This design was run with a modified .lib file in place of the original IHP SG13G2 PDK's. Gate delays, capacitances and power were changed (see the excerpt below), so these are not the results of the original IHP SG13G2. The PDK's .lef, .gds and wire RC files are unchanged.

===== src/rtl/mmio_pkg.sv =====
// Shared MMIO definitions: device address map, bus stage state and the
// request bundle passed from each requester into the arbiter.
package mmio_pkg;

  // Input devices (the only addresses that are safe to read through the bus)
  localparam logic [31:0] ADDR_SWITCH_LO = 32'hffff_ff00;
  localparam logic [31:0] ADDR_SWITCH_HI = 32'hffff_ff04;
  localparam logic [31:0] ADDR_BUTTON_0  = 32'hffff_ff14;
  localparam logic [31:0] ADDR_BUTTON_1  = 32'hffff_ff18;
  localparam logic [31:0] ADDR_BUTTON_2  = 32'hffff_ff1c;
  localparam logic [31:0] ADDR_BUTTON_3  = 32'hffff_ff20;
  localparam logic [31:0] ADDR_BUTTON_4  = 32'hffff_ff24;

  // Output devices (written on any address match, so never read them)
  localparam logic [31:0] ADDR_LED       = 32'hffff_ff0c;
  localparam logic [31:0] ADDR_SEG       = 32'hffff_ff10;

  // VGA console pages, matched on address bits [31:12]
  localparam logic [19:0] VGA_CHAR_PAGE  = 20'hffffe;
  localparam logic [19:0] VGA_COLOR_PAGE = 20'hffffd;

  typedef enum logic {
    BUS_IDLE,
    BUS_ACTIVE
  } bus_state_t;

  typedef struct packed {
    logic        write;
    logic [31:0] address;
    logic [31:0] wdata;
  } mmio_req_t;

  // True for addresses whose read has no side effect on any device.
  function automatic logic is_readable(input logic [31:0] address);
    case (address)
      ADDR_SWITCH_LO, ADDR_SWITCH_HI,
      ADDR_BUTTON_0, ADDR_BUTTON_1, ADDR_BUTTON_2,
      ADDR_BUTTON_3, ADDR_BUTTON_4: is_readable = 1'b1;
      default:                      is_readable = 1'b0;
    endcase
  endfunction

endpackage


===== src/rtl/mmio_rr_grant.sv =====
// Two-way grant: round-robin on a 1-bit LastGrant pointer, or fixed priority
// for requester 0. Grants are combinational from the valid inputs.
module mmio_rr_grant #(
  parameter bit FIXED_PRIO = 1'b0
) (
  input  logic       clk,
  input  logic       reset,
  input  logic [1:0] valid,
  output logic [1:0] grant
);

  logic last_grant;

  // Pick at most one requester; a lone valid requester always wins.
  // NOTE: the default assignment first keeps this block latch-free.
  always_comb begin
    grant = 2'b00;
    if (FIXED_PRIO) begin
      if (valid[0])      grant = 2'b01;
      else if (valid[1]) grant = 2'b10;
    end else begin
      case (valid)
        2'b01:   grant = 2'b01;
        2'b10:   grant = 2'b10;
        2'b11:   grant = last_grant ? 2'b01 : 2'b10;
        default: grant = 2'b00;
      endcase
    end
  end

  // Advance the pointer only on an accepted transfer; reset favours req 0.
  // NOTE: sequential state uses non-blocking assignments only.
  always_ff @(posedge clk or posedge reset) begin
    if (reset)
      last_grant <= 1'b1;
    else if (|grant)
      last_grant <= grant[1];
  end

endmodule


===== src/rtl/mmio_bus_arbiter.sv =====
// Shares the MMIO device port between the CPU (req 0) and the VGA console
// engine (req 1). Address/WriteData come from flops so every device sees a
// full stable period; read data returns to the owner one cycle later.
module mmio_bus_arbiter
  import mmio_pkg::*;
#(
  parameter logic [31:0] IDLE_ADDR  = 32'h0000_0000,
  parameter bit          FIXED_PRIO = 1'b0,
  parameter logic [31:0] MMIO_BASE  = 32'hffff_d000
) (
  input  logic        clk,
  input  logic        reset,
  input  logic        Req0Valid,
  input  logic        Req0Write,
  input  logic [31:0] Req0Address,
  input  logic [31:0] Req0WriteData,
  output logic        Req0Ready,
  output logic        Req0RespValid,
  output logic [31:0] Req0ReadData,
  input  logic        Req1Valid,
  input  logic        Req1Write,
  input  logic [31:0] Req1Address,
  input  logic [31:0] Req1WriteData,
  output logic        Req1Ready,
  output logic        Req1RespValid,
  output logic [31:0] Req1ReadData,
  output logic [31:0] Address,
  output logic [31:0] WriteData,
  input  logic [31:0] DataIo
);

  logic [1:0] grant;
  mmio_req_t  req0, req1, sel;
  logic       accept;
  logic       forward;

  bus_state_t state;
  logic       owner;
  logic       is_read;
  logic       forwarded;
  logic [31:0] resp_data;

  assign req0 = '{write: Req0Write, address: Req0Address, wdata: Req0WriteData};
  assign req1 = '{write: Req1Write, address: Req1Address, wdata: Req1WriteData};

  mmio_rr_grant #(.FIXED_PRIO(FIXED_PRIO)) u_grant (
    .clk   (clk),
    .reset (reset),
    .valid ({Req1Valid, Req0Valid}),
    .grant (grant)
  );

  assign Req0Ready = grant[0];
  assign Req1Ready = grant[1];
  assign accept    = |grant;

  // Forward only decoded MMIO addresses, and reads only where a read cannot
  // trigger a device write (the devices have no write enable).
  always_comb begin
    sel     = grant[1] ? req1 : req0;
    forward = (sel.address >= MMIO_BASE) && (sel.write || is_readable(sel.address));
  end

  // Registered bus stage: drive the accepted request or park the bus.
  always_ff @(posedge clk or posedge reset) begin
    if (reset) begin
      state     <= BUS_IDLE;
      owner     <= 1'b0;
      is_read   <= 1'b0;
      forwarded <= 1'b0;
      Address   <= IDLE_ADDR;
      WriteData <= '0;
    end else if (accept) begin
      state     <= BUS_ACTIVE;
      owner     <= grant[1];
      is_read   <= !sel.write;
      forwarded <= forward;
      Address   <= forward ? sel.address : IDLE_ADDR;
      WriteData <= (forward && sel.write) ? sel.wdata : '0;
    end else begin
      state     <= BUS_IDLE;
      Address   <= IDLE_ADDR;
      WriteData <= '0;
    end
  end

  assign resp_data = (is_read && forwarded) ? DataIo : '0;

  // Response: one-cycle pulse to the owner of the transaction just finished;
  // ReadData holds between responses.
  always_ff @(posedge clk or posedge reset) begin
    if (reset) begin
      Req0RespValid <= 1'b0;
      Req1RespValid <= 1'b0;
      Req0ReadData  <= '0;
      Req1ReadData  <= '0;
    end else begin
      Req0RespValid <= (state == BUS_ACTIVE) && !owner;
      Req1RespValid <= (state == BUS_ACTIVE) && owner;
      if (state == BUS_ACTIVE) begin
        if (owner) Req1ReadData <= resp_data;
        else       Req0ReadData <= resp_data;
      end
    end
  end

endmodule


===== config.mk =====
export PLATFORM = ihp-sg13g2
export DESIGN_NAME = mmio_bus_arbiter
export DESIGN_NICKNAME = d
export VERILOG_FILES = /design/src/rtl/mmio_pkg.sv /design/src/rtl/mmio_rr_grant.sv /design/src/rtl/mmio_bus_arbiter.sv
export SDC_FILE = /design/constraint.sdc
export NUM_CORES = 1
export LEC_CHECK = 0
export ABC_CLOCK_PERIOD_IN_PS = 7050
export BUFFER_PORTS_ARGS = -buffer_cell sg13g2_buf_4
export CAP_MARGIN = 20
export CORE_MARGIN = 17
export CORE_UTILIZATION = 50
export DETAILED_ROUTE_END_ITERATION = 16
export LIB_FILES = /design/modified/sg13g2_stdcell_typ_1p20V_25C.lib
export PLACE_DENSITY = 0.95
export SETUP_SLACK_MARGIN = 0.02
export SYNTH_ARGS = -nofsm -noshare
export SYNTH_HDL_FRONTEND = slang
export SYNTH_SLANG_ARGS = --single-unit

===== constraint.sdc =====
create_clock -name clk -period 7.05 [get_ports clk]
set_input_delay 1.0575 -clock clk [delete_from_list [all_inputs] [get_ports clk]]
set_output_delay 1.0575 -clock clk [all_outputs]
set_load 0.03 [all_outputs]

===== ihp-sg13g2_excerpts/config.mk =====
# Excerpt of ihp-sg13g2/config.mk
# A value set with ?= is a default, which the design's own settings replace.
export DONT_USE_CELLS += \
sg13g2_lgcp_1 \
sg13g2_sighold \
sg13g2_slgcp_1 \
sg13g2_dfrbp_2
export IO_PLACER_V ?= Metal2
export IO_PLACER_H ?= Metal3
export CORE_MARGIN ?= 17.5
export PLACE_DENSITY ?= 0.65
export MIN_ROUTING_LAYER    ?= Metal2
export MAX_ROUTING_LAYER    ?= Metal5

===== ihp-sg13g2_excerpts/tech.lef =====
# Excerpt of ihp-sg13g2/lef/sg13g2_tech.lef
LAYER Metal1
  TYPE ROUTING ;
  DIRECTION HORIZONTAL ;
  PITCH 0.42 ;
  WIDTH 0.16 ;
END Metal1
LAYER Metal2
  TYPE ROUTING ;
  DIRECTION VERTICAL ;
  PITCH 0.48 ;
  WIDTH 0.20 ;
END Metal2
LAYER Metal3
  TYPE ROUTING ;
  DIRECTION HORIZONTAL ;
  PITCH 0.42 ;
  WIDTH 0.20 ;
END Metal3
LAYER Metal4
  TYPE ROUTING ;
  DIRECTION VERTICAL ;
  PITCH 0.48 ;
  WIDTH 0.20 ;
END Metal4
LAYER Metal5
  TYPE ROUTING ;
  DIRECTION HORIZONTAL ;
  PITCH 0.42 ;
  WIDTH 0.20 ;
END Metal5
# Excerpt of ihp-sg13g2/lef/sg13g2_stdcell.lef
SITE CoreSite
  CLASS CORE ;
  SIZE 0.48 BY 3.78 ;
END CoreSite

===== ihp-sg13g2_excerpts/setRC.tcl =====
# Excerpt of ihp-sg13g2/setRC.tcl
# kohm/um and pF/um, for estimates until the routed wires are extracted.
set_layer_rc -layer Metal2 -resistance 2.53519E-03 -capacitance 1.69121E-04
set_layer_rc -layer Metal3 -resistance 1.54329E-03 -capacitance 1.82832E-04
set_layer_rc -layer Metal4 -resistance 6.31424E-04 -capacitance 1.66454E-04
set_layer_rc -layer Metal5 -resistance 6.84051E-04 -capacitance 8.57431E-05
set_wire_rc -signal -resistance 2.07259E-03 -capacitance 1.73072E-04
set_wire_rc -clock -resistance 2.48603E-03 -capacitance 1.44812E-04

===== ihp-sg13g2_excerpts/modified/cells.lib =====
/* modified .lib (not the original values) */
/* Excerpt of the modified library that the flow read. Cells: for some kinds of gate, the type with
   the most total area after synthesis of run 1. Some cells of the worst setup path after layout of
   run 1 are included. Some of that path's arcs have their delay table, with only the index points
   near the path's slews and loads. Where several tables fit an arc's edges, the slowest sets its
   delay; tables that set no delay on this path are left out. Further tables are examples, with
   their first few index points only. Other cells, attributes and tables are omitted. */
/* /design/modified/sg13g2_stdcell_typ_1p20V_25C.lib (modified) */
library (sg13g2_stdcell_typ_1p20V_25C) {
  delay_model : table_lookup;
  capacitive_load_unit (1,pf);
  leakage_power_unit : "1pW";
  time_unit : "1ns";
  voltage_unit : "1V";
  nom_voltage : 1.2;
  power_lut_template (POWER_7x7ds1) {
    variable_1 : input_transition_time;
    variable_2 : total_output_net_capacitance;
  }
  lu_table_template (TIMING_DELAY_7x7ds1) {
    variable_1 : input_net_transition;
    variable_2 : total_output_net_capacitance;
  }
  power_lut_template (passive_POWER_7x1ds1) {
    variable_1 : input_transition_time;
  }
  cell (sg13g2_a21oi_1) {
    area : 9.072;
    cell_leakage_power : 84.713;
    pin (Y) {
      direction : "output";
      function : "!((A1*A2)+B1)";
      timing () {
        related_pin : "B1";
        timing_sense : negative_unate;
        timing_type : combinational;
        when : "(A1 * !A2)";
        cell_rise (TIMING_DELAY_7x7ds1) {
          index_1 ("0.0186, 0.0966, 0.174");
          index_2 ("0.0234, 0.039");
          values ( \
            "0.161873, 0.244299", \
            "0.193938, 0.27659", \
            "0.224518, 0.308031" \
          );
        }
      }
    }
    pin (A1) {
      direction : "input";
      capacitance : 0.00289336;
    }
    pin (A2) {
      direction : "input";
      capacitance : 0.00292751;
    }
    pin (B1) {
      direction : "input";
      capacitance : 0.00276316;
    }
  }
  cell (sg13g2_and4_1) {
    area : 14.5152;
    cell_leakage_power : 130.642;
    pin (X) {
      direction : "output";
      function : "(A*B*C*D)";
      timing () {
        related_pin : "A";
        timing_sense : positive_unate;
        timing_type : combinational;
        cell_rise (TIMING_DELAY_7x7ds1) {
          index_1 ("0.0186, 0.0966, 0.174");
          index_2 ("0.001, 0.0234, 0.039");
          values ( \
            "0.11037, 0.19075, 0.234951", \
            "0.139544, 0.220591, 0.264713", \
            "0.163372, 0.245308, 0.289724" \
          );
        }
      }
    }
    pin (A) {
      direction : "input";
      capacitance : 0.00187212;
    }
    pin (B) {
      direction : "input";
      capacitance : 0.00197167;
    }
    pin (C) {
      direction : "input";
      capacitance : 0.00196804;
    }
    pin (D) {
      direction : "input";
      capacitance : 0.00197433;
    }
  }
  cell (sg13g2_buf_1) {
    area : 7.2576;
    cell_leakage_power : 49.6426;
    pin (X) {
      direction : "output";
      function : "A";
    }
    pin (A) {
      direction : "input";
      capacitance : 0.00178808;
    }
  }
  cell (sg13g2_buf_4) {
    area : 14.5152;
    pin (X) {
      direction : "output";
      function : "A";
      timing () {
        related_pin : "A";
        timing_sense : positive_unate;
        timing_type : combinational;
        cell_rise (TIMING_DELAY_7x7ds1) {
          index_1 ("0.0186, 0.0966, 0.174, 0.3294");
          index_2 ("0.001, 0.0936, 0.156");
          values ( \
            "0.0488953, 0.101066, 0.131441", \
            "0.0776678, 0.130654, 0.160871", \
            "0.0980276, 0.15272, 0.182821", \
            "0.128351, 0.186746, 0.216085" \
          );
        }
      }
    }
    pin (A) {
      direction : "input";
      capacitance : 0.0029247;
    }
  }
  cell (sg13g2_dfrbpq_1) {
    area : 48.9888;
    cell_leakage_power : 428.833;
    pin (Q) {
      direction : "output";
      function : "IQ";
      timing () {
        related_pin : "CLK";
        timing_sense : non_unate;
        timing_type : rising_edge;
        cell_rise (TIMING_DELAY_7x7ds1) {
          index_1 ("0.0186, 0.0966, 0.174");
          index_2 ("0.001, 0.0234, 0.039");
          values ( \
            "0.0937872, 0.132934, 0.158923", \
            "0.11633, 0.155821, 0.18188", \
            "0.131731, 0.17115, 0.197203" \
          );
        }
      }
    }
    pin (CLK) {
      direction : "input";
      capacitance : 0.00271429;
      internal_power () {
        rise_power (passive_POWER_7x1ds1) {
          index_1 ("0.0186, 0.0966, 0.174");
          values ( \
            "0.0122619, 0.0118332, 0.0118625" \
          );
        }
      }
    }
    pin (D) {
      direction : "input";
      capacitance : 0.00139123;
    }
    pin (RESET_B) {
      direction : "input";
      capacitance : 0.00498493;
    }
    ff (IQ,IQN) {
      clear : "RESET_B'";
      clocked_on : "CLK";
      next_state : "D";
    }
  }
  cell (sg13g2_inv_1) {
    area : 5.4432;
    cell_leakage_power : 33.3917;
    pin (Y) {
      direction : "output";
      function : "!(A)";
      timing () {
        related_pin : "A";
        timing_sense : negative_unate;
        timing_type : combinational;
        cell_fall (TIMING_DELAY_7x7ds1) {
          index_1 ("0.0186, 0.0966");
          index_2 ("0.001, 0.0234");
          values ( \
            "0.0206792, 0.0750341", \
            "0.0412716, 0.122564" \
          );
        }
      }
    }
    pin (A) {
      direction : "input";
      capacitance : 0.00229396;
    }
  }
  cell (sg13g2_mux2_1) {
    area : 18.144;
    cell_leakage_power : 234.022;
    pin (X) {
      direction : "output";
      function : "(!S*A0)+(S*A1)";
      timing () {
        related_pin : "A0";
        timing_sense : positive_unate;
        timing_type : combinational;
        cell_rise (TIMING_DELAY_7x7ds1) {
          index_1 ("0.0186, 0.0966");
          index_2 ("0.001, 0.0234");
          values ( \
            "0.0754296, 0.142855", \
            "0.109336, 0.177079" \
          );
        }
      }
    }
    pin (A0) {
      direction : "input";
      capacitance : 0.00264152;
    }
    pin (A1) {
      direction : "input";
      capacitance : 0.00274038;
    }
    pin (S) {
      direction : "input";
      capacitance : 0.00479779;
    }
  }
  cell (sg13g2_nand2_1) {
    area : 7.2576;
    cell_leakage_power : 58.4968;
    pin (Y) {
      direction : "output";
      function : "!(A*B)";
      timing () {
        related_pin : "A";
        timing_sense : negative_unate;
        timing_type : combinational;
        cell_rise (TIMING_DELAY_7x7ds1) {
          index_1 ("0.0186, 0.0966");
          index_2 ("0.001, 0.0234");
          values ( \
            "0.020219, 0.0773057", \
            "0.038898, 0.115267" \
          );
        }
      }
      internal_power () {
        related_pin : "B";
        rise_power (POWER_7x7ds1) {
          index_1 ("0.0186, 0.0966");
          index_2 ("0.001, 0.0234, 0.039");
          values ( \
            "0.00182224, 0.00196007, 0.00193701", \
            "0.00167973, 0.0018329, 0.00183776" \
          );
        }
      }
    }
    pin (A) {
      direction : "input";
      capacitance : 0.00265506;
    }
    pin (B) {
      direction : "input";
      capacitance : 0.00273987;
    }
  }
  cell (sg13g2_nor3_2) {
    area : 16.3296;
    cell_leakage_power : 148.568;
    pin (Y) {
      direction : "output";
      function : "!(A+B+C)";
      timing () {
        related_pin : "A";
        timing_sense : negative_unate;
        timing_type : combinational;
        cell_rise (TIMING_DELAY_7x7ds1) {
          index_1 ("0.0186, 0.0966, 0.174");
          index_2 ("0.001, 0.0468, 0.078");
          values ( \
            "0.0495725, 0.194904, 0.292399", \
            "0.0673722, 0.214328, 0.312176", \
            "0.0779402, 0.229762, 0.327637" \
          );
        }
      }
    }
    pin (A) {
      direction : "input";
      capacitance : 0.00535651;
    }
    pin (B) {
      direction : "input";
      capacitance : 0.00534917;
    }
    pin (C) {
      direction : "input";
      capacitance : 0.00518182;
    }
  }
  cell (sg13g2_o21ai_1) {
    area : 9.072;
    cell_leakage_power : 97.5128;
    pin (Y) {
      direction : "output";
      function : "!((A1+A2)*B1)";
      timing () {
        related_pin : "A1";
        timing_sense : negative_unate;
        timing_type : combinational;
        cell_rise (TIMING_DELAY_7x7ds1) {
          index_1 ("0.0186, 0.0966, 0.174");
          index_2 ("0.001, 0.0234");
          values ( \
            "0.0414417, 0.138649", \
            "0.0591159, 0.15874", \
            "0.0706081, 0.175934" \
          );
        }
      }
      internal_power () {
        related_pin : "B1";
        rise_power (POWER_7x7ds1) {
          index_1 ("0.0186, 0.0966, 0.174");
          index_2 ("0.001, 0.0234, 0.039");
          values ( \
            "0.00307253, 0.00400427, 0.00399044", \
            "0.00279428, 0.00357606, 0.00364676", \
            "0.00306329, 0.00331361, 0.003561" \
          );
        }
      }
    }
    pin (A1) {
      direction : "input";
      capacitance : 0.0032704;
    }
    pin (A2) {
      direction : "input";
      capacitance : 0.00324038;
    }
    pin (B1) {
      direction : "input";
      capacitance : 0.00311334;
    }
  }
  cell (sg13g2_or4_1) {
    area : 14.5152;
    cell_leakage_power : 95.5639;
    pin (X) {
      direction : "output";
      function : "(A+B+C+D)";
      timing () {
        related_pin : "A";
        timing_sense : positive_unate;
        timing_type : combinational;
        cell_rise (TIMING_DELAY_7x7ds1) {
          index_1 ("0.0186, 0.0966");
          index_2 ("0.001, 0.0234, 0.039");
          values ( \
            "0.068901, 0.139935, 0.185004", \
            "0.112843, 0.18372, 0.228804" \
          );
        }
      }
    }
    pin (A) {
      direction : "input";
      capacitance : 0.00207028;
    }
    pin (B) {
      direction : "input";
      capacitance : 0.00199772;
    }
    pin (C) {
      direction : "input";
      capacitance : 0.00197151;
    }
    pin (D) {
      direction : "input";
      capacitance : 0.00190583;
    }
  }
}

(results with the modified .lib)
=== Word level (Yosys, flattened, before mapping) ===
Cells that the tools add are included.

* Register bits: 135
* Output and inout bits: 132
* Word-level logic and storage cells: 45

* Order comparisons: 1
* Equal/unequal tests: 10
* Muxes and demuxes: 10
* Bitwise gates (word level): 1
* Reduce and logical (&&, ||, !) cells: 12

{| class="wikitable"
|+ Operators with widths
! cell !! number
|-
| $eq A32 B32 Y1 const B || 7
|-
| $mux W32 || 5
|-
| $mux W65 || 1
|-
| $ge A32 B32 Y1 const B || 1
|-
| $reduce_or A7 Y1 || 1
|-
| $pmux W2 S3 || 1
|-
| $logic_and A1 B1 Y1 || 5
|-
| $eq A2 B2 Y1 const B || 2
|-
| $reduce_and A2 Y1 || 2
|-
| $eq A2 B1 Y1 const B || 1
|-
| $logic_not A1 Y1 || 2
|-
| $mux W1 || 2
|-
| $mux W2 || 1
|-
| $reduce_or A2 Y1 || 1
|-
| $logic_or A1 B1 Y1 || 1
|-
| $not A1 Y1 || 1
|}

=== Depth between registers and ports, before layout ===
Gate-level depths: netlist of run 1.

* Word-level depth: 11
* Gate-level depth with buffers: 9
* Depth with buffers taken out: 7

=== Cells and area by module ===
From an unflattened synthesis of run 1, not the netlist that was laid out.

* Cell total of the unflattened synthesis: 504
* Area, all modules: 9150.6 um2

{| class="wikitable"
|+ Modules (own cells, without submodules)
! module !! times used !! cells an instance !! area an instance (um2)
|-
| mmio_bus_arbiter || 1 || 496 || 9047.2
|-
| mmio_rr_grant || 1 || 8 || 103.4
|}

=== Worst setup path before layout of run 1 ===
No wires, ideal clock.

* Path kind: input to output
* Start: in Req1Valid
* End: out Req1Ready
* Data arrival time: 1.407 ns
* Setup slack: 4.586 ns
* Stages: 4
* Cells stage by stage: buf_2 > nand2_2 > inv_4 > buf_1

* Longest elaborated chain between the ends: 2
* Elaborated cells on any way between the ends: 4
* Classes of those cells: eq/ne (3); mux (1)

{| class="wikitable"
|+ RTL lines
! item !! RTL line !! source
|-
| start, declared || mmio_bus_arbiter.sv:20 || <nowiki>input logic Req1Valid,</nowiki>
|-
| $eq A2 B2 Y1 or $eq A2 B1 Y1 (tied branches) || mmio_rr_grant.sv:22 || <nowiki>case (valid)</nowiki>
|-
| $pmux W2 S3 * || mmio_rr_grant.sv:22 ||
|-
| end, declared || mmio_bus_arbiter.sv:24 || <nowiki>output logic Req1Ready,</nowiki>
|}

Mark *: on every way between the ends. The rest lies on a longest branch, timed or not.

=== Worst setup path after layout of run 1 ===
* Start: in Req0Valid
* End: out Req0Ready

* Longest elaborated chain between the ends: 2
* Elaborated cells on any way between the ends: 4
* Classes of those cells: eq/ne (3); mux (1)

{| class="wikitable"
|+ RTL lines
! item !! RTL line !! source
|-
| start, declared || mmio_bus_arbiter.sv:13 || <nowiki>input logic Req0Valid,</nowiki>
|-
| $eq A2 B2 Y1 or $eq A2 B1 Y1 (tied branches) || mmio_rr_grant.sv:22 ||
|-
| $pmux W2 S3 * || mmio_rr_grant.sv:22 ||
|-
| end, declared || mmio_bus_arbiter.sv:17 || <nowiki>output logic Req0Ready,</nowiki>
|}

Marks and branches as above.

=== Cells and area after synthesis of run 1, for the excerpt's cell types ===
{| class="wikitable"
|+ Instances and area
! library cell !! number !! total area (um2)
|-
| dfrbpq_1 || 118 || 5780.7
|-
| nand2_1 || 125 || 907.2
|-
| o21ai_1 || 69 || 626.0
|-
| nor3_2 || 29 || 473.6
|-
| a21oi_1 || 40 || 362.9
|-
| buf_1 || 47 || 341.1
|-
| inv_1 || 11 || 59.9
|-
| buf_4 || 4 || 58.1
|-
| or4_1 || 4 || 58.1
|-
| mux2_1 || 2 || 36.3
|-
| and4_1 || 2 || 29.0
|-
| other types (15) || 84 || 778.4
|-
| total || 535 || 9511.1
|}

=== Cell delays on the worst setup path of the routed design of run 1 ===
With extracted wires. A load is pins plus wire; the timer also models wire resistance, so a delay can differ from the table's value at that load.

* Path kind: input to output
* Arrival at the input port: 1.0575 ns

{| class="wikitable"
|+ Arc by arc
! library cell !! pins !! edges !! input wire delay (ns) !! input transition (ns) !! load (pF) !! arc delay (ns) !! arrival at the output (ns)
|-
| buf_4 || A -> X || rise -> rise || 0.0001 || 0.0003 || 0.0116 || 0.0480 || 1.1057
|-
| inv_1 || A -> Y || rise -> fall || 0.0001 || 0.0193 || 0.0159 || 0.0570 || 1.1628
|-
| a21oi_1 || B1 -> Y || fall -> rise || 0.0000 || 0.0553 || 0.0247 || 0.1838 || 1.3466
|-
| buf_4 || A -> X || rise -> rise || 0.0003 || 0.2039 || 0.0366 || 0.1245 || 1.4715
|}

* Data arrival time: 1.4728 ns
* Data required time: 5.9925 ns
* Setup slack: 4.5197 ns

(results with the modified .lib)
==> impl_metrics.ini, run 1 <==
[status]
outcome = complete, but fails checks
failing_checks = max-fanout violations

[yosys]
yosysMostFrequentCell = sg13g2_nand2_1
yosys-top-cells-area = sg13g2_dfrbpq_1 (61%), sg13g2_nand2_1 (9.5%), sg13g2_o21ai_1 (6.6%)
synth.net_count = 701
synthDominantCellAreaShare = 0.608
netlist_instances = 535
synth_ff_type = sg13g2_dfrbpq_1
synth.distinct_cells = 26
ys_seq_area_frac = 0.608
postSynthRegisterBits = 118
synthesized_area_per_cell_um2 = 17.8
synth.cells.most_frequent = sg13g2_nand2_1 (125), sg13g2_dfrbpq_1 (118), sg13g2_o21ai_1 (69)
post-synth-top-area-cell = sg13g2_dfrbpq_1
yosysWarnings = 1
syn_area_um2 = 9510

[clock_tree]
post-cts-setup-buffers = 0
cts_max_path_buffers = 3
cts_sinks = 118
clk-insertion-delay-late_ns = 0.26
clkTransAtPathRegs_ns = 0.02
post_cts_hold_buffer_count = 0
ctsRootBufferMaster = sg13g2_buf_4
clock_tree_from_tritoncts = built
ctsResizeCount = 0
number_of_buffers_added_by_the_clock_tree_synthesis_step = 49
cts.htree.levels = 5

[placed_design]
numPortBuffers = 297
dp_slack_ns = 4.54
gpl.final_weighted_congestion = 0.637
hpwl_um = 23100

[die]
design.portCount = 298
floorplan.tapcells = 0
die_area_um2 = 29600
core_um2 = 18200
die_extent_in_y_um = 172
floorplan.rows = 35
die_width_um = 172
start_util = 0.524

[setup_path]
crit_arrival_ns = 1.47
end_kind = output port
setup.worst_path.start_class = input pin
cp_slowest_stage_delay_ns = 0.18
cpMostUsedCell = sg13g2_buf_4
path_cells = buf_4 > inv_1 > a21oi_1 > buf_4
setup.worst_path.class = input pin to output port
cpMaxStageDelayCell = sg13g2_a21oi_1
critPathMaxFanout = 6
worst_ep_required_time_ns = 5.99

[cells_and_area]
n_antenna_cell = 0
finalNetCount = 1065
area_growth_syn_to_layout_pct = 56.6
fillerInstances = 584
drive_above_1_share = 0.434

[global_routing]
globalRoute.totalOverflow = 0
first_global_vias = 5473
grt_first_pass_wirelength_um = 41500
maximum_number_of_pins_on_one_net_before_global_route_repair = 17
grtUsageTotal = 0.127
antenna_found_initial = 0

[routing]
routedWlPerCell_um = 31.2
viasPerCell = 5.83
metal2_length_um = 14500
antenna_left = 0
first_iter_violations = 386
wl_metal3_um = 12600
dr_total_vias = 5292
drt_drc_violations_left = 0
metal4RoutedLength_um = 1200
dr_pass1_iterations = 5
finalWirelength_um = 28300

[timing]
setup_repair_after_global_routing_missed_its_margin = no
drv_fanout = 1
slew_at_the_pin_with_the_worst_max_slew_slack_ns = 0.243
setup_total_negative_slack_ns = 0
maxClockFrequency_ghz = 0.395
slew_viol_final = 0
hold_violations = 0
final.setup.worst_slack_ns = 4.52
setup_clock_skew_after_layout_ns = 0.00781
post-route-period-util = 0.359
setup_viol_count_final = 0
min_period_ns = 2.53
max_slew_margin = 0.903

[pwr]
cellLeakagePower_uw = 0.270
p_per_area_nw_per_um2 = 119
ir_worst_vdd_uv = 1240

[worst_hold_path]
hold_path_class = flip-flop to flip-flop

[job]
drv_cap = 0
## routing by layer
| metal | global-route usage | vias to the layer above | part of all wire |
|---|---|---|---|
| Metal1 | - | 2603 | - |
| Metal3 | 0.196 | 199 | 0.44 |
| Metal5 | 0 | - | 0.00067 |
| Metal2 | 0.321 | 2484 | 0.51 |
| Metal4 | 0.00354 | 6 | 0.042 |
## path summary, 6_finish.rpt
check                      slack (ns)                            from                     endpoint  cells past startpoint
max in group asynchronous        5.19                           reset      WriteData[16]$_DFF_PP0_                      7
setup reg to reg                 5.50  u_grant.last_grant$_DFFE_PP1P_       WriteData[0]$_DFF_PP0_                     11
hold / removal                   0.17             is_read$_DFFE_PP0P_          is_read$_DFFE_PP0P_                      2
min in group asynchronous        1.07                           reset  Req0ReadData[7]$_DFFE_PP0P_                      2
setup / recovery                 4.52                       Req0Valid                    Req0Ready                      4
hold reg to reg                  0.17             is_read$_DFFE_PP0P_          is_read$_DFFE_PP0P_                      2
## registers in the layout, summed over array words and instances, names as in the netlist
register            flops
state                   1
is_read                 1
Req1RespValid           1
u_grant.last_grant      1
WriteData              32
Req0RespValid           1
Req0ReadData           32
owner                   1
forwarded               1
Address                15
Req1ReadData           32
## cell type report
class                   instances  area (um^2)  area share
inverters                      12         70.8     0.00475
clock buffers                  59         1000      0.0673
multi-input cells             351         3220       0.216
flip-flops and latches        118         5780       0.388
repair buffers                367         4820       0.324
## kinds of logic (layout without fill, tap and decap cells)
group           after synthesis  after routing  share of synthesized area
simple gates                230            230                      0.216
compound gates              119            119                      0.119
flops                       118            118                      0.608
buf+inv                      66            438                     0.0538
mux                           2              2                    0.00382
## per-stage QoR
stage               hold slack (ns)   util  area, um^2  cells  power, uW
floorplan                     0.159      -        9510    535       1070
global placement              0.167  0.765       13900    848       1140
detailed placement            0.170  0.765       13900    848       1150
CTS                           0.173  0.820       14900    907       1780
global route                  0.183  0.820       14900    907       1830
finish                        0.170  0.820       14900    907       1780
## worst max-delay path: cells and delay by family
kind | cells | cell delay [ns]
compound gates | 1 | 0.18
buf+inv | 3 | 0.23
## power by group
part,total [uW],internal [uW],switching [uW]
Sequential,1010,1010,1.23
Clock,634,440,194
Combinational,133,71.6,61.8
Total,1780,1520,257
## cell usage in the layout (no fill, tap or decap), types with 4 or more instances in the layout
cell,count
sg13g2_a21oi_1,40
sg13g2_dfrbpq_1,118
sg13g2_o21ai_1,69
sg13g2_buf_4,340
sg13g2_buf_1,70
sg13g2_inv_1,11
sg13g2_a21oi_2,7
sg13g2_nor3_2,29
sg13g2_buf_8,16
sg13g2_nor2_1,44
sg13g2_nand2_1,125
sg13g2_or4_1,4
sg13g2_nand2b_1,4
sg13g2_nand4_1,8
sg13g2_nand3_1,4
No activity file was read; power rests on OpenSTA's default activity.
==> run 2: changes to the inputs <==
- ABC_CLOCK_PERIOD_IN_PS: 7050 -> 2300
- CORE_UTILIZATION: 50 -> 42
- PLACE_DENSITY: 0.95 -> 0.87
- clock period: 7.05 -> 2.3 ns (I/O delays scaled with it)
(results with the modified .lib)
==> run 2 against run 1 <==
  * The run still ends with max-fanout violations unresolved
  * Sequential cell count unchanged
  * Combinational power rose to 3.0 times the previous value
  * Via count down 4.2%
  * Utilization down 12 points
  * Clock skew up 0.0020 ns
  * Setup slack worse by 3.6 ns
  * Count of clock-buffer cells in the layout unchanged
  * Die area up 15%
  * Total power rose to 3.8 times the previous value
  * Sequential power rose to 3.1 times the previous value
==> impl_metrics.ini, run 2 (synthesized netlist as in run 1, its figures left out) <==
[clock_tree]
cts_sinks = 118
clkTransAtPathRegs_ns = 0.01
ctsRootBufferMaster = sg13g2_buf_8
cts.htree.levels = 5
cts_max_path_buffers = 3
number_of_buffers_added_by_the_clock_tree_synthesis_step = 49
post-cts-setup-buffers = 0
clk-insertion-delay-late_ns = 0.22
clock_tree_from_tritoncts = built
ctsResizeCount = 0
post_cts_hold_buffer_count = 0

[cells_and_area]
area_growth_syn_to_layout_pct = 63.5
n_antenna_cell = 0
drive_above_1_share = 0.435
postLayoutCellArea_um2 = 15500
fillerInstances = 924
finalNetCount = 1066
most_frequent_cells_in_the_layout = sg13g2_buf_4 (307), sg13g2_nand2_1 (125), sg13g2_dfrbpq_1 (118)
layout.cells.most_common = sg13g2_buf_4
reg_top3 = Req0ReadData: 32 flops, Req1ReadData: 32 flops, WriteData: 32 flops

[placed_design]
detailed_place.area_um2 = 13900
hpwl_um = 21900
gpl.final_weighted_congestion = 0.630
numPortBuffers = 297

[timing]
slew_viol_final = 0
drv_fanout = 1
min_period_ns = 1.42
setup_repair_after_global_routing_missed_its_margin = no
slew_at_the_pin_with_the_worst_max_slew_slack_ns = 0.389
setup_viol_count_final = 0
setup_total_negative_slack_ns = 0
max_slew_margin = 0.845
setup_clock_skew_after_layout_ns = 0.00983
maxClockFrequency_ghz = 0.705
post-route-period-util = 0.617
hold_violations = 0

[global_routing]
top_usage_layer = Metal2
globalRoute.totalOverflow = 0
antenna_found_initial = 0
metal4_resource_use_gr = 0
grtUsageTotal = 0.107
grt_first_pass_wirelength_um = 40600
maximum_number_of_pins_on_one_net_before_global_route_repair = 17
first_global_vias = 5257
groute.layer.metal3.usage = 0.166
grtUsagemetal2 = 0.275

[status]
failing_checks = max-fanout violations
outcome = complete, but fails checks

[pwr]
p_per_area_nw_per_um2 = 435
ir_worst_vdd_uv = 8280
power.switching_uw = 930
clock_power_share = 0.482
cellLeakagePower_uw = 0.453
swShare = 0.137
cell_internal_pwr_uw = 5840
pwr-share-comb = 0.059
seq_power_share = 0.459

[routing]
first_iter_violations = 318
routedWlPerCell_um = 30.3
drt_drc_violations_left = 0
antenna_left = 0
viasPerCell = 5.59
dr_pass1_iterations = 5
finalWirelength_um = 27500
dr_total_vias = 5072

[die]
core_um2 = 22100
floorplan.rows = 39
die_width_um = 184
die_extent_in_y_um = 184
die_area_um2 = 34000
design.portCount = 298
floorplan.tapcells = 0
start_util = 0.431

[setup_path]
crit_arrival_ns = 1.55
critPathMaxFanout = 8
end_kind = flip-flop
setup.worst_path.class = input pin to flip-flop
setup.worst_path.start_class = input pin
worst_ep_required_time_ns = 2.43

[worst_hold_path]
hold_path_class = flip-flop to flip-flop

[job]
drv_cap = 0
run 2: final timing paths:
kind	from	endpoint	slack [ns]	depth (start not counted)
min in group asynchronous	reset	Req1ReadData[30]$_DFFE_PP0P_	0.29	2
setup reg to reg	u_grant.last_grant$_DFFE_PP1P_	WriteData[9]$_DFF_PP0_	0.93	9
setup / recovery	Req0Valid	WriteData[9]$_DFF_PP0_	0.88	10
max in group asynchronous	reset	Req0ReadData[18]$_DFFE_PP0P_	1.37	6
hold / removal	is_read$_DFFE_PP0P_	is_read$_DFFE_PP0P_	0.17	2
hold reg to reg	is_read$_DFFE_PP0P_	is_read$_DFFE_PP0P_	0.17	2
run 2: metrics by stage:
step	cells	hold slack [ns]	total power (uW)	util	setup WS, ns
detailed placement	849	0.168	3520	0.630	0.682
global placement	849	0.166	3510	0.630	0.739
floorplan	535	0.159	3280	-	0.854
global route	908	0.179	6930	0.704	0.806
finish	908	0.168	6770	0.704	0.882
CTS	908	0.171	6780	0.704	0.897
run 2: critical path: stages:
cell and delay, ns:
sg13g2_buf_4 0.05, sg13g2_nand2b_1 0.07, sg13g2_nand2_2 0.08, sg13g2_inv_4 0.04, sg13g2_buf_1 0.10, sg13g2_or4_1 0.24, sg13g2_nand2_1 0.04, sg13g2_nand3b_1 0.33
sg13g2_buf_1 0.18, sg13g2_nor3_2 0.08
run 2: area by class of cell:
class	instances	area (um^2)	area share
Multi-Input combinational cell	351	3220	0.207
Clock buffer	59	1650	0.106
Inverter	12	72.6	0.00467
Sequential cell	118	5780	0.372
Timing Repair Buffer	368	4830	0.310
run 2: layer usage:
metal   up-vias  wire length [um]
Metal1     2614                 -
Metal2     2352             14800
Metal3      104             12100
Metal4        2               518
Metal5        -                39
run 2: power by group through the flow:
| stage | Sequential [uW] | Clock (uW) | Combinational, uW |
|---|---|---|---|
| after floorplan | 3130 | 0 | 151 |
| after global placement | 3120 | 0 | 389 |
| after detailed placement | 3120 | 0 | 392 |
| after CTS | 3110 | 3280 | 398 |
| after global routing | 3110 | 3390 | 432 |
| final | 3110 | 3260 | 400 |
==> run 3: changes to the inputs <==
- ABC_CLOCK_PERIOD_IN_PS: 2300 -> 1500
- CORE_UTILIZATION: 42 -> 46
- PLACE_DENSITY: 0.87 -> 0.9
- clock period: 2.3 -> 1.5 ns (I/O delays scaled with it)
(results with the modified .lib)
==> run 3 against run 2 <==
  * The run still ends with max-fanout violations unresolved
  * Clock power rose by 53%
  * Design area is 0.14% higher
  * Routed wire length grew 5.3%
  * Total power increased by 53%
  * Register-to-register slack worse by 0.53 ns
  * Largest power group unchanged
  * Highest routed layer unchanged
==> impl_metrics.ini, run 3 (synthesized netlist as in run 1, its figures left out) <==
[global_routing]
antenna_found_initial = 0
maximum_number_of_pins_on_one_net_before_global_route_repair = 17
grt_first_pass_wirelength_um = 42800
grtUsageTotal = 0.123
first_global_vias = 5506
globalRoute.totalOverflow = 0

[routing]
wl_metal3_um = 13000
metal2_length_um = 15000
viasPerCell = 5.71
finalWirelength_um = 29000
first_iter_violations = 236
dr_total_vias = 5204
routedWlPerCell_um = 31.8
dr_pass1_iterations = 4
metal4RoutedLength_um = 908
drt_drc_violations_left = 0
antenna_left = 0

[pwr]
seq_power_share = 0.459
fin_total_pwr_uw = 10400
p_per_area_nw_per_um2 = 667
swShare = 0.138
cell_internal_pwr_uw = 8950
cellLeakagePower_uw = 0.332
ir_worst_vdd_uv = 10000
pwr-share-comb = 0.060
power.switching_uw = 1430
clock_power_share = 0.481

[timing]
maxClockFrequency_ghz = 0.906
setup_total_negative_slack_ns = 0
min_period_ns = 1.10
setup_viol_count_final = 0
setup_repair_after_global_routing_missed_its_margin = no
slew_at_the_pin_with_the_worst_max_slew_slack_ns = 0.180
slew_viol_final = 0
max_slew_margin = 0.928
setup_clock_skew_after_layout_ns = 0.00726
hold_violations = 0
post-route-period-util = 0.736
drv_fanout = 1

[setup_path]
cpMostUsedCell = sg13g2_buf_1
crit_path_start = u_grant.last_grant$_DFFE_PP1P_
ff2ff_path_depth = 8
crit_arrival_ns = 1.24
path_cells = nand2b_1 > nand2_2 > buf_1 > or4_1 > a221oi_1 > o21ai_1 > buf_1 > a21oi_1
timing.rr.end = Address[6]$_DFF_PP0_
critPathMaxFanout = 8
end_kind = flip-flop
worst-r2r-setup-slack_ns = 0.40
setup.worst_path.start_class = flip-flop
worst_ep_required_time_ns = 1.64
cp_slowest_stage_delay_ns = 0.23
cpMaxStageDelayCell = sg13g2_or4_1
critical_path.endpoint = Address[6]$_DFF_PP0_
setup.worst_path.class = flip-flop to flip-flop
critical_path.reg2reg.startpoint = u_grant.last_grant$_DFFE_PP1P_

[die]
design.portCount = 298
floorplan.tapcells = 0
floorplan.rows = 37
die_extent_in_y_um = 178
die_area_um2 = 31600
core_um2 = 20000
die_width_um = 178
start_util = 0.475

[cells_and_area]
reg_top3 = Req0ReadData: 32 flops, Req1ReadData: 32 flops, WriteData: 32 flops
most_frequent_cells_in_the_layout = sg13g2_buf_4 (307), sg13g2_nand2_1 (125), sg13g2_dfrbpq_1 (118)
layout.cells.most_common = sg13g2_buf_4
n_antenna_cell = 0
drive_above_1_share = 0.434
finalNetCount = 1069
final-instance-count-excl-fill = 911
area_growth_syn_to_layout_pct = 63.7
fillerInstances = 741

[clock_tree]
clk-insertion-delay-late_ns = 0.22
cts.htree.levels = 5
cts_sinks = 118
clock_tree_from_tritoncts = built
post_cts_hold_buffer_count = 0
number_of_buffers_added_by_the_clock_tree_synthesis_step = 49
clkTransAtPathRegs_ns = 0.02
ctsResizeCount = 0
ctsRootBufferMaster = sg13g2_buf_8
post-cts-setup-buffers = 0
cts_max_path_buffers = 3

[status]
failing_checks = max-fanout violations
outcome = complete, but fails checks

[placed_design]
placed_insts = 852
hpwl_um = 22600
numPortBuffers = 297
gpl.final_weighted_congestion = 0.640

[worst_hold_path]
hold_path_class = input pin to flip-flop

[job]
drv_cap = 0
-- run 3: cell types whose count changed in the layout (fill, tap and decap cells not counted) --
cell,change
sg13g2_buf_1,+3
-- run 3: worst min path at each step --
| stage | from | end | slack [ns] | cells after the start |
|---|---|---|---|---|
| after detailed placement | Req1ReadData[5]$_DFFE_PP0P_ | Req1ReadData[5]$_DFFE_PP0P_ | 0.17 | 2 |
| after global routing | Req1Valid | u_grant.last_grant$_DFFE_PP1P_ | 0.11 | 2 |
| after global placement | Req1ReadData[28]$_DFFE_PP0P_ | Req1ReadData[28]$_DFFE_PP0P_ | 0.17 | 2 |
| final | Req1Valid | u_grant.last_grant$_DFFE_PP1P_ | 0.13 | 2 |
| after floorplan | is_read$_DFFE_PP0P_ | is_read$_DFFE_PP0P_ | 0.16 | 2 |
| after CTS | DataIo[7] | Req1ReadData[7]$_DFFE_PP0P_ | 0.12 | 3 |
-- run 3: area by class of cell --
class | instances | area (um^2) | area share
Inverter | 12 | 72.6 | 0.00466
Multi-Input combinational cell | 351 | 3220 | 0.207
Sequential cell | 118 | 5780 | 0.371
Clock buffer | 59 | 1650 | 0.106
Timing Repair Buffer | 371 | 4850 | 0.311
-- run 3: power groups by stage --
stage                     Sequential (uW)  Combinational [uW]  Clock (uW)
after global routing                 4770                 672        5180
after detailed placement             4790                 611           0
after floorplan                      4800                 232           0
after CTS                            4770                 622        5020
final                                4770                 627        4990
after global placement               4790                 596           0
-- run 3: layer usage --
layer | share of wire | vias up | global-route usage
Metal1 | - | 2619 | -
Metal2 | 0.52 | 2442 | 0.303
Metal3 | 0.45 | 139 | 0.192
Metal4 | 0.031 | 4 | 0.00700
Metal5 | 0.0031 | - | 0.00158
-- run 3: metrics by stage --
step | setup WS [ns] | instance area, um^2 | util | hold WS (ns)
6_report | 0.396 | 15600 | 0.778 | 0.128
5_1_grt | 0.314 | 15600 | 0.778 | 0.112
4_1_cts | 0.424 | 15600 | 0.778 | 0.121
3_5_place_dp | 0.225 | 13900 | 0.696 | 0.171
3_3_place_gp | 0.256 | 13900 | 0.696 | 0.167
2_1_floorplan | 0.174 | 9510 | - | 0.159
-- run 3: worst max-delay path: cells and delay by family, from the launching register on --
family                 cells  cell delay, ns
AO/OA/AOI/OAI              3            0.31
buffers and inverters      2            0.22
flip-flops                 1            0.11
AND/OR/NAND/NOR            3            0.39
